**config.mk**
```make
export PLATFORM = asap7
export DESIGN_NAME = mem_arbiter
export DESIGN_NICKNAME = d
export VERILOG_FILES = /design/src/rtl/mem_arbiter.sv
export SDC_FILE = /design/constraint.sdc
export NUM_CORES = 1
export LEC_CHECK = 0
export BUFFER_PORTS_ARGS = -buffer_cell BUFx2_ASAP7_75t_R
export CORE_ASPECT_RATIO = 0.8
export CORE_MARGIN = 1.2
export CORE_UTILIZATION = 32
export CORNER = TC
export DETAILED_ROUTE_END_ITERATION = 8
export GPL_TIMING_DRIVEN = 0
export PLACE_DENSITY_LB_ADDON = 0.08
export SLEW_MARGIN = 20
export SYNTH_ARGS = -nofsm -noshare
export SYNTH_HDL_FRONTEND = slang
export SYNTH_SLANG_ARGS = --single-unit
```
**constraint.sdc**
```tcl
# times in ps, capacitances in fF
create_clock -name CLK -period 250 [get_ports CLK]
set_clock_uncertainty 15 [all_clocks]
set_input_delay 50 -clock CLK [delete_from_list [all_inputs] [get_ports CLK]]
set_output_delay 50 -clock CLK [all_outputs]
set_load 1 [all_outputs]
```
**src/rtl/mem_arbiter.sv**
```systemverilog
// Single-port RAM arbiter: instruction fetch vs data access.
// Data side wins ties; a streak counter bounds fetch starvation.
module mem_arbiter #(
   parameter int MAX_DSTREAK = 4,
   parameter int ADDR_W      = 32
) (
   input  logic              CLK,
   input  logic              nRST,
   input  logic              iREN,
   input  logic [ADDR_W-1:0] iaddr,
   output logic              iwait,
   output logic [ADDR_W-1:0] iload,
   input  logic              dREN,
   input  logic              dWEN,
   input  logic [ADDR_W-1:0] daddr,
   input  logic [ADDR_W-1:0] dstore,
   output logic              dwait,
   output logic [ADDR_W-1:0] dload,
   output logic              ramREN,
   output logic              ramWEN,
   output logic [ADDR_W-1:0] ramaddr,
   output logic [ADDR_W-1:0] ramstore,
   input  logic [ADDR_W-1:0] ramload,
   input  logic [1:0]        ramstate,
   output logic              ramerr
);

   typedef enum logic [1:0] {
      IDLE,
      I_ACC,
      D_ACC
   } state_t;

   localparam logic [1:0] RS_ACCESS = 2'd2;
   localparam logic [1:0] RS_ERROR  = 2'd3;
   localparam logic [3:0] MAXS      = 4'(MAX_DSTREAK);

   state_t     state, state_n;
   logic [3:0] dstreak, dstreak_n;
   logic       err_n;
   logic       dreq;
   logic       done;
   logic       fail;

   assign dreq = dREN | dWEN;
   assign done = (ramstate == RS_ACCESS);
   assign fail = (ramstate == RS_ERROR);

   assign iwait = iREN & ~((state == I_ACC) & done);
   assign dwait = dreq & ~((state == D_ACC) & done);
   assign iload = ramload;
   assign dload = ramload;

   always_ff @(posedge CLK or negedge nRST) begin
      if (!nRST) begin
         state   <= IDLE;
         dstreak <= '0;
         ramerr  <= 1'b0;
      end else begin
         state   <= state_n;
         dstreak <= dstreak_n;
         ramerr  <= err_n;
      end
   end

   always_comb begin
      state_n   = state;
      dstreak_n = dstreak;
      err_n     = 1'b0;
      ramREN    = 1'b0;
      ramWEN    = 1'b0;
      ramaddr   = '0;
      ramstore  = '0;
      unique case (state)
         IDLE: begin
            // a full streak hands one turn to the waiting fetch
            if (dreq && !(iREN && dstreak == MAXS)) begin
               state_n = D_ACC;
               if (!iREN)
                  dstreak_n = '0;
               else if (dstreak != MAXS)
                  dstreak_n = dstreak + 4'd1;
            end else if (iREN) begin
               state_n   = I_ACC;
               dstreak_n = '0;
            end
         end
         I_ACC: begin
            ramaddr = iaddr;
            ramREN  = iREN;
            err_n   = iREN & fail;
            if (!iREN || done || fail)
               state_n = IDLE;
         end
         D_ACC: begin
            ramaddr  = daddr;
            ramstore = dstore;
            ramWEN   = dWEN;
            ramREN   = dREN & ~dWEN;
            err_n    = dreq & fail;
            if (!dreq || done || fail)
               state_n = IDLE;
         end
         default: state_n = IDLE;
      endcase
   end

endmodule
```
==> results of run 1 <==
layout by cell type, fill, tap and decap left out:
master	Yosys	layout
AND2x2	4	2
AND2x4	0	4
AND3x1	37	37
AND4x1	2	2
AND5x1	1	1
AO22x2	30	32
AO31x2	1	1
AO32x1	3	3
AOI21x1	1	1
BUFx2	67	272
BUFx3	11	41
BUFx4f	1	1
BUFx6f	3	21
DFFASRHQNx1	7	7
INVx1	8	8
INVx5	0	1
INVx6	0	1
NAND2x1	6	6
NAND2x2	1	1
NOR2x1	3	3
NOR3x1	2	2
OA211x2	4	4
OA21x2	6	6
OA31x2	1	1
OR2x2	1	1
OR3x1	2	2
OR3x2	1	1
OR4x1	1	1
OR5x1	1	1
TIEHIx1	1	7
layer usage:
layer | vias to the layer above | GRT usage | routed length [µm]
M7 | - | 0 | 0
M6 | 0 | 0 | 0
M5 | 0 | 0.0964 | 165
M4 | 176 | 0.118 | 268
M3 | 377 | 0.175 | 389
M2 | 1398 | 0.180 | 288
M1 | 1199 | - | -
final timing paths:
| path | from | to | slack [ps] |
|---|---|---|---|
| max | state[0]$_DFFE_PN0P_ | ramaddr[10] | -40 |
| min | nRST | dstreak[1]$_DFFE_PN0P_ | 6 |
| max reg2reg | state[1]$_DFFE_PN0P_ | dstreak[3]$_DFFE_PN0P_ | 17 |
| min reg2reg | dstreak[0]$_DFFE_PN0P_ | dstreak[0]$_DFFE_PN0P_ | 79 |
| max in group asynchronous | nRST | state[1]$_DFFE_PN0P_ | 200 |
| min in group CLK | ramstate[0] | ramerr$_DFF_PN0_ | 32 |
metrics by stage:
step	setup TNS [ps]	instance area, µm²	util	total power [mW]	std cells
6_report	-2241	44.5	0.690	0.712	523
5_1_grt	-2813	44.5	0.690	0.743	523
4_1_cts	-2393	43.6	0.677	0.684	518
3_5_place_dp	-530	40.9	0.634	0.571	503
3_3_place_gp	-457	40.9	0.634	0.569	503
2_1_floorplan	0	22.2	-	0.374	216
layout make-up:
type	instances	area, µm²
buffer	82	6.98
clock buffer	4	0.292
fill	376	20.0
inverter	10	0.569
multi-input combinational	112	12.8
sequential	7	2.65
tap	52	1.52
tie	7	0.306
timing repair buffer	249	19.3
power groups by stage:
stage	combinational (mW)	clock, mW	sequential [mW]
after floorplan	0.323	0	0.0512
after global placement	0.517	0	0.0521
after detailed placement	0.519	0	0.0524
after CTS	0.603	0.0295	0.0519
after global routing	0.658	0.0319	0.0525
final	0.630	0.0296	0.0519
registers in the layout (all words and copies together), names as in the netlist:
signal / count
ramerr: 1
dstreak: 4
state: 2
kinds of logic after synthesis:
kind of cell,share of synthesized area
other,0.00199
AND/OR/NAND/NOR,0.261
buffers and inverters,0.314
flip-flops,0.121
AO/OA/AOI/OAI,0.302
what timing repair did:
action	CTS	global route
setup buffers	2	5
pin swaps	17	30
resized for setup	69	17
gates cloned	8	0
endpoints found under the hold margin	7	0
hold buffers	1	0
endpoints found under the setup margin	68	68
==> results.md, run 1 <==
* CTS buffer count at 3
* Final Max Slew Viols at 0
* Nets at 607
* Vias per cell at 6.02
* Synth Flop Type: DFFASRHQNx1
* CTS root buf: BUFx2
* Total Wirelength at 1110 µm
* Synth area leaders: BUFx2 (22%), AO22x2 (20%), AND3x1 (15%)
* GP Congestion at 0.584
* Critical path startpoint category: register
* Netlist Area Pre-Place at 22.0 µm²
* FFs w/ async S/R, synth at 1.00
* Critical Path, Cell by Cell: BUFx6f, INVx5, AND2x4, BUFx6f, AO22x2, BUFx3
* Sequential area share after synthesis at 0.121
* Pre-CTS WS at -17.7 ps
* Grt total ovfl at 0
* Starting DRT DRC Count at 16
* CTS tree: done
* Final min period at 290 ps
* Clk pin slew, worst setup/hold paths at 16 ps
* Mean Syn Cell Area at 0.105 µm²
* Largest net degree at the start of global routing at 11
* Post-synth top cells: BUFx2 (67), AND3x1 (37), AO22x2 (30)
* Crit Path Class: reg2out
* Peak supply drop at 0.00491 V
* Final worst setup slack at -39.9 ps
* Number of synthesized register bits at 7
* Initial Util at 0.341
* Hold WS at 5.93 ps
* I/O Buffers at 235
* Sw frac at 0.390
* Worst-margin pin slew at 57.0 ps
* Yosys warning total at 1
* Crit end category: primary output
* Die X at 11.7 µm
* Failing checks: setup timing
* WP data arrival at 225 ps
* Most common cell in the netlist: BUFx2
* Die area at 114 µm²
* Worst path depth at 6
* Rows at 26
* # IOs at 268
* Total number of vias at 3150
* Leakage power at 43.3 nW
* Crit Path Max Fanout at 8
* RSZ-0062 raised after global routing: true
* Total GRT Usage at 0.113
* Cell count of the worst reg-to-reg path at 5
* Pre-Repair DR Iteration Count at 3
* CP most frequent cell: BUFx6f
* Cell Int Power at 0.435 mW
* TritonCTS Sinks at 7
* Outcome: finished, violations left
* H-tree lvl count at 1
* Clock share of power at 0.042
* Flop pwr share at 0.073
* MaxCap Viol Count at 0
* Mapped Cells at 210
* Cell variety after synth at 30
* CP max-delay cell: DFFASRHQNx1
* Area delta synth->final at 102%
* Vias in the first global route at 3050
* Final HPWL DP at 977 µm
* Core box area at 64.4 µm²
* Crit-path leading delay family: buffers and inverters
* Synth area leader: BUFx2
* DIE HEIGHT at 9.81 µm
* Clk buf depth at 2
* Crit path required time at 185 ps
* P_sw at 0.277 mW
* Crit path buf inv count at 4
* Avg WL per Cell at 2.13 µm
* Final setup fails at 68
* Residual DRC count at 0
* PD cells at 16000 nW/µm²
* Worst path max stage delay at 59 ps
* First-pass GRT wire length at 1630 µm
* Worst hold path type: in2async
* Final Cycle Share at 1.16
* Slew HR at 0.822
* Fraction of layout cells with a size suffix above 1 at 0.828
* Clock latency on the worst-skew pair at 39 ps
* Final Hold Vio Count at 0
* Routed Antenna Nets at 0
* Comb pwr share at 0.885
* Ant diodes at 0
* Share of the synthesized area in the top cell type at 0.222
* Fmax achieved at 3.45 GHz
(Power assumes the default switching activity.)
==> run 2, diff against run 1 <==
PLACE_DENSITY = 0.93   (was not set)
PLACE_DENSITY_LB_ADDON = not set   (was 0.08)
==> results.md, run 2 (synthesis gave the netlist of run 1 again) <==
* Outcome: finished, violations left
* Failing checks: setup timing
* H-tree lvl count at 1 (unchanged)
* CTS root buf: BUFx2
* MaxCap Viol Count at 0 (unchanged)
* M4 Wirelength at 206 µm (-23%)
* Largest net degree at the start of global routing at 11 (unchanged)
* R2R Path Start: state[1]$_DFFE_PN0P_
* Largest Register: dstreak
* Slew HR at 0.820 (-0.00207)
* RSZ-0062 raised after global routing: true
* First-pass GRT wire length at 1600 µm (-1.5%)
* Avg WL per Cell at 2.09 µm (-1.5%)
* Core box area at 64.4 µm² (unchanged)
* Worst-margin pin slew at 57.6 ps (+0.661 ps)
* Area delta synth->final at 104%
* Initial Util at 0.341 (unchanged)
* DIE HEIGHT at 9.81 µm (unchanged)
* Clk buf depth at 2 (unchanged)
* Crit path buf inv count at 4 (unchanged)
* Cell count of the worst reg-to-reg path at 8 (+3)
* Vias per cell at 5.98 (-0.63%)
* Worst path max stage delay at 58 ps (about the same)
* # IOs at 268 (unchanged)
* Total number of vias at 3160 (+0.32%)
* Grt total ovfl at 0 (unchanged)
* Crit. Startpoint: state[1]$_DFFE_PN0P_
* Total power at 0.727 mW (+2.1%)
* Final Cycle Share at 1.15 (-0.00496)
* Final Max Slew Viols at 0 (unchanged)
* Critical Path, Cell by Cell: BUFx6f, INVx6, AND2x4, BUFx6f, AO22x2, BUFx3
* Crit path required time at 185 ps (about the same)
* Clk pin slew, worst setup/hold paths at 15 ps (about the same)
* Ant diodes at 0 (unchanged)
* Crit-path leading delay family: buffers and inverters
* Pre-Repair DR Iteration Count at 3 (unchanged)
* Commonest cells after routing, fill and taps aside: BUFx2 (273), BUFx3 (42), AND3x1 (37)
* Worst setup endpoint: ramaddr[14]
* Clock latency on the worst-skew pair at 37 ps (-2 ps)
* Fmax achieved at 3.46 GHz (+0.43%)
* Fill cells at 333 (-11%)
* Final worst setup slack at -38.7 ps (+1.24 ps)
* Crit end category: primary output
* Total GRT Usage at 0.109 (-0.00375)
* Crit Reg-Reg Endpoint: ramerr$_DFF_PN0_
* TritonCTS Sinks at 7 (unchanged)
* Vias in the first global route at 3149 (+3.2%)
* Crit Path Class: reg2out
* Crit Path Max Fanout at 6 (-2)
* CP most frequent cell: BUFx6f
* Worst path depth at 6 (unchanged)
* Rows at 26 (unchanged)
* Die area at 114 µm² (unchanged)
* Final min period at 289 ps (-1.24 ps)
* M3 WL post-DR at 440 µm (+13%)
* Fraction of layout cells with a size suffix above 1 at 0.826 (-0.00240)
* Pre-CTS WS at -19.4 ps (-1.72 ps)
* Leakage power at 43.8 nW (+1.2%)
* R2r setup slk at 7 ps (-11 ps)
* CTS buffer count at 3 (unchanged)
* Nets at 612 (+0.82%)
* Final Hold Vio Count at 0 (unchanged)
* Final HPWL DP at 963 µm (-1.4%)
* Residual DRC count at 0 (unchanged)
* Commonest non-fill, non-tap cell in the layout: BUFx2
* Routed Antenna Nets at 0 (unchanged)
* Total Wirelength at 1110 µm (-0.54%)
* CP max-delay cell: DFFASRHQNx1
* Starting DRT DRC Count at 40 (+24)
* DRT M2 WL at 302 µm (+4.9%)
* Die X at 11.7 µm (unchanged)
* GP Congestion at 0.572 (-2.1%)
* Final setup fails at 68 (unchanged)
* Registers with the most flip-flops: dstreak x4, state x2, ramerr x1
* WP data arrival at 224 ps (about the same)
* PD cells at 16200 nW/µm² (+1.2%)
* CTS tree: done
* Critical path startpoint category: register
* Max FFs per register at 4 (unchanged)
* Worst hold path type: in2async
* Peak supply drop at 0.00440 V (-10%)
* Fin util at 0.696 (+0.00634)
* I/O Buffers at 235 (unchanged)
[run 2: cell count changes in the layout (fill, tap and decap cells not counted), moves of 2 or more]
cell	delta
BUFx6f	+3
AND2x2	+2
AND2x4	-2
AO22x1	+2
AO22x2	-2
INVx4	+2
[run 2: final cells by class]
class	instances	area (µm²)	share of cell area
well taps	52	1.52	0.0338
repair inverters	1	0.0875	0.00195
plain buffers	82	7.01	0.156
repair buffers	253	19.8	0.441
inverters	10	0.554	0.0123
flip-flops and latches	7	2.65	0.0591
clock buffers	4	0.292	0.00650
tie cells	7	0.306	0.00682
multi-input cells	112	12.7	0.282
[run 2: per-layer routing]
| metal | GRT usage | share of wire |
|---|---|---|
| M7 | 0 | 0 |
| M6 | 0 | 0 |
| M5 | 0.0878 | 0.14 |
| M4 | 0.0878 | 0.19 |
| M3 | 0.193 | 0.40 |
| M2 | 0.174 | 0.27 |
[run 2: worst reg2reg max path: cells and delay by family (launching register included)]
family,cells,stage delay [ps]
buffers and inverters,6,104
flip-flops,1,60
AO/OA/AOI/OAI,1,26
AND/OR/NAND/NOR,1,23
[run 2: report_power, final]
part / total [mW] / switching (mW) / internal, mW
logic: 0.647 / 0.259 / 0.387
clock network: 0.0282 / 0.0121 / 0.0161
registers: 0.0520 / 0.00855 / 0.0435
[run 2: how the worst min path moves through the flow]
stage                             end  depth (start not counted)  slack (ps)  start
2_1_floorplan  dstreak[0]$_DFFE_PN0P_                          0          14   nRST
5_1_grt        dstreak[3]$_DFFE_PN0P_                          2           7   nRST
6_report       dstreak[3]$_DFFE_PN0P_                          2           8   nRST
3_3_place_gp   dstreak[2]$_DFFE_PN0P_                          1          33   nRST
3_5_place_dp   dstreak[0]$_DFFE_PN0P_                          1          34   nRST
4_1_cts        dstreak[0]$_DFFE_PN0P_                          2           9   nRST
[run 2: stage by stage]
step	instance area (µm²)	std cells	hold slack [ps]	TNS, ps
2_1_floorplan	22.2	216	13.8	0
3_3_place_gp	40.9	503	33.5	-510
5_1_grt	44.9	528	7.45	-2765
3_5_place_dp	40.9	503	33.9	-557
6_report	44.9	528	7.83	-2103
4_1_cts	43.8	519	8.53	-2231
[run 2: what timing repair did]
action,4_1_cts,5_1_grt
endpoints found under the hold margin,7,0
gates cloned,5,4
gates resized for setup,73,12
endpoints found under the setup margin,68,69
pin swaps,4,21
setup buffers,6,6
hold buffers,1,0
==> run 3, diff against run 2 <==
--- a/config.mk
+++ b/config.mk
@@ -15,2 +15,3 @@
 export PLACE_DENSITY = 0.93
+export RECOVER_POWER = 25
 export SLEW_MARGIN = 20
--- a/constraint.sdc
+++ b/constraint.sdc
@@ -5,2 +5,2 @@
 set_output_delay 50 -clock CLK [all_outputs]
-set_load 1 [all_outputs]
+set_load 0.5 [all_outputs]
==> results.md, run 3 (synthesis gave the netlist of run 1 again) <==
* Outcome: finished, violations left
* Failing checks: setup timing
* CTS tree: done
* WP data arrival at 223 ps (about the same)
* Starting DRT DRC Count at 49 (+23%)
* Cell count of the worst reg-to-reg path at 8 (unchanged)
* CTS buffer count at 3 (unchanged)
* R2R Path Start: state[1]$_DFFE_PN0P_
* Clock latency on the worst-skew pair at 37 ps (about the same)
* Nets at 612 (unchanged)
* Clk pin slew, worst setup/hold paths at 15 ps (about the same)
* Worst hold path type: in2async
* PD cells at 15600 nW/µm² (-3.5%)
* Rows at 26 (unchanged)
* Initial Util at 0.341 (unchanged)
* Die area at 114 µm² (unchanged)
* Pre-Repair DR Iteration Count at 3 (unchanged)
* Worst path max stage delay at 59 ps (about the same)
* Total GRT Usage at 0.109 (about the same)
* Hold WS at 7.51 ps (-0.329 ps)
* Peak supply drop at 0.00438 V (-0.40%)
* Total Wirelength at 1110 µm (+0.54%)
* Commonest non-fill, non-tap cell in the layout: BUFx2
* MaxCap Viol Count at 0 (unchanged)
* Routed Antenna Nets at 0 (unchanged)
* Final Max Slew Viols at 0 (unchanged)
* CTS root buf: BUFx2
* Crit Reg-Reg Endpoint: ramerr$_DFF_PN0_
* Ant diodes at 0 (unchanged)
* Largest net degree at the start of global routing at 11 (unchanged)
* Crit Path Max Fanout at 7 (+1)
* Commonest cells after routing, fill and taps aside: BUFx2 (276), BUFx3 (39), AND3x1 (37)
* Die X at 11.7 µm (unchanged)
* Final Hold Vio Count at 0 (unchanged)
* TritonCTS Sinks at 7 (unchanged)
* Largest Register: dstreak
* Crit path required time at 185 ps (about the same)
* Crit Path Class: reg2out
* GP Congestion at 0.572 (unchanged)
* # IOs at 268 (unchanged)
* R2r setup slk at 6 ps (about the same)
* Final HPWL DP at 963 µm (unchanged)
* Core box area at 64.4 µm² (unchanged)
* Vias in the first global route at 3153 (+0.13%)
* Crit end category: primary output
* Vias per cell at 6.02 (+0.57%)
* Registers with the most flip-flops: dstreak x4, state x2, ramerr x1
* H-tree lvl count at 1 (unchanged)
* Max FFs per register at 4 (unchanged)
* Total power at 0.700 mW (-3.6%)
* Final worst setup slack at -38.3 ps (+0.414 ps)
* Residual DRC count at 0 (unchanged)
* Critical path startpoint category: register
* Critical Path, Cell by Cell: BUFx6f, INVx4, AND2x4, BUFx6f, AO22x2, BUFx3
* First-pass GRT wire length at 1600 µm (about the same)
* Fmax achieved at 3.47 GHz (+0.14%)
* Setup TNS at -2079 ps (+24.0 ps)
* Pre-CTS WS at -18.3 ps (+1.16 ps)
* CP max-delay cell: DFFASRHQNx1
* CP most frequent cell: BUFx6f
* Fraction of layout cells with a size suffix above 1 at 0.826 (unchanged)
* Total number of vias at 3178 (+0.57%)
* Area delta synth->final at 104% (about the same)
* Avg WL per Cell at 2.11 µm (+0.54%)
* Final Cycle Share at 1.15 (-0.00166)
* I/O Buffers at 235 (unchanged)
* Slew HR at 0.819 (about the same)
* Worst-margin pin slew at 57.8 ps (+0.182 ps)
* Final min period at 288 ps (-0.414 ps)
* Leakage power at 43.7 nW (-0.31%)
* Grt total ovfl at 0 (unchanged)
* RSZ-0062 raised after global routing: true
* Final setup fails at 68 (unchanged)
* Clk buf depth at 2 (unchanged)
* DIE HEIGHT at 9.81 µm (unchanged)
==> run 3: cell types whose count changed in the layout (fill, tap and decap cells not counted) <==
cell	before	now
BUFx2	273	276
BUFx3	42	39
==> run 3: worst max path at each step <==
stage                     depth (start not counted)                  from  slack, ps     endpoint
after CTS                                         6  state[1]$_DFFE_PN0P_        -39  ramaddr[14]
after floorplan                                   5  state[1]$_DFFE_PN0P_         14  ramaddr[10]
after global placement                            6  state[1]$_DFFE_PN0P_        -18  ramaddr[14]
after global routing                              6  state[1]$_DFFE_PN0P_        -47  ramaddr[14]
final                                             6  state[0]$_DFFE_PN0P_        -38  ramaddr[14]
after detailed placement                          6  state[1]$_DFFE_PN0P_        -18  ramaddr[14]
==> run 3: metrics by stage <==
stage                util  area (µm²)  std cells
floorplan               -        22.2        216
global placement    0.634        40.9        503
detailed placement  0.634        40.9        503
CTS                 0.677        43.7        519
global route        0.695        44.8        528
finish              0.695        44.8        528
==> run 3: layer usage <==
layer	wire length (µm)	up-vias	global-route usage
M1	-	1209	-
M2	299	1438	0.173
M3	446	362	0.193
M4	211	169	0.0878
M5	155	0	0.0878
M6	0	0	0
M7	0	-	0
==> run 3: layout make-up <==
type / instances / area (µm²)
Buffer: 82 / 7.01
Timing Repair inverter: 1 / 0.0875
Multi-Input combinational cell: 112 / 12.7
Tap cell: 52 / 1.52
Inverter: 10 / 0.554
Fill cell: 332 / 19.6
Tie cell: 7 / 0.306
Clock buffer: 4 / 0.292
Timing Repair Buffer: 253 / 19.7
Sequential cell: 7 / 2.65
==> run 3: critical path, delay by kind of cell, from the launching register on <==
family | cells | cell delay, ps
compound gates | 1 | 27
simple gates | 1 | 25
buf+inv | 4 | 72
flops | 1 | 59
==> run 3: where the power goes <==
part / internal (mW) / total, mW / switching (mW)
clock network: 0.0161 / 0.0284 / 0.0123
registers: 0.0435 / 0.0520 / 0.00856
logic: 0.384 / 0.620 / 0.235
==> run 3: timing repair <==
item | CTS | global route
hold buffers | 1 | 0
pin swaps | 7 | 21
resized for setup | 66 | 16
gates cloned | 5 | 4
setup endpoints to repair | 68 | 69
setup buffers | 6 | 6
hold endpoints to repair | 7 | 0
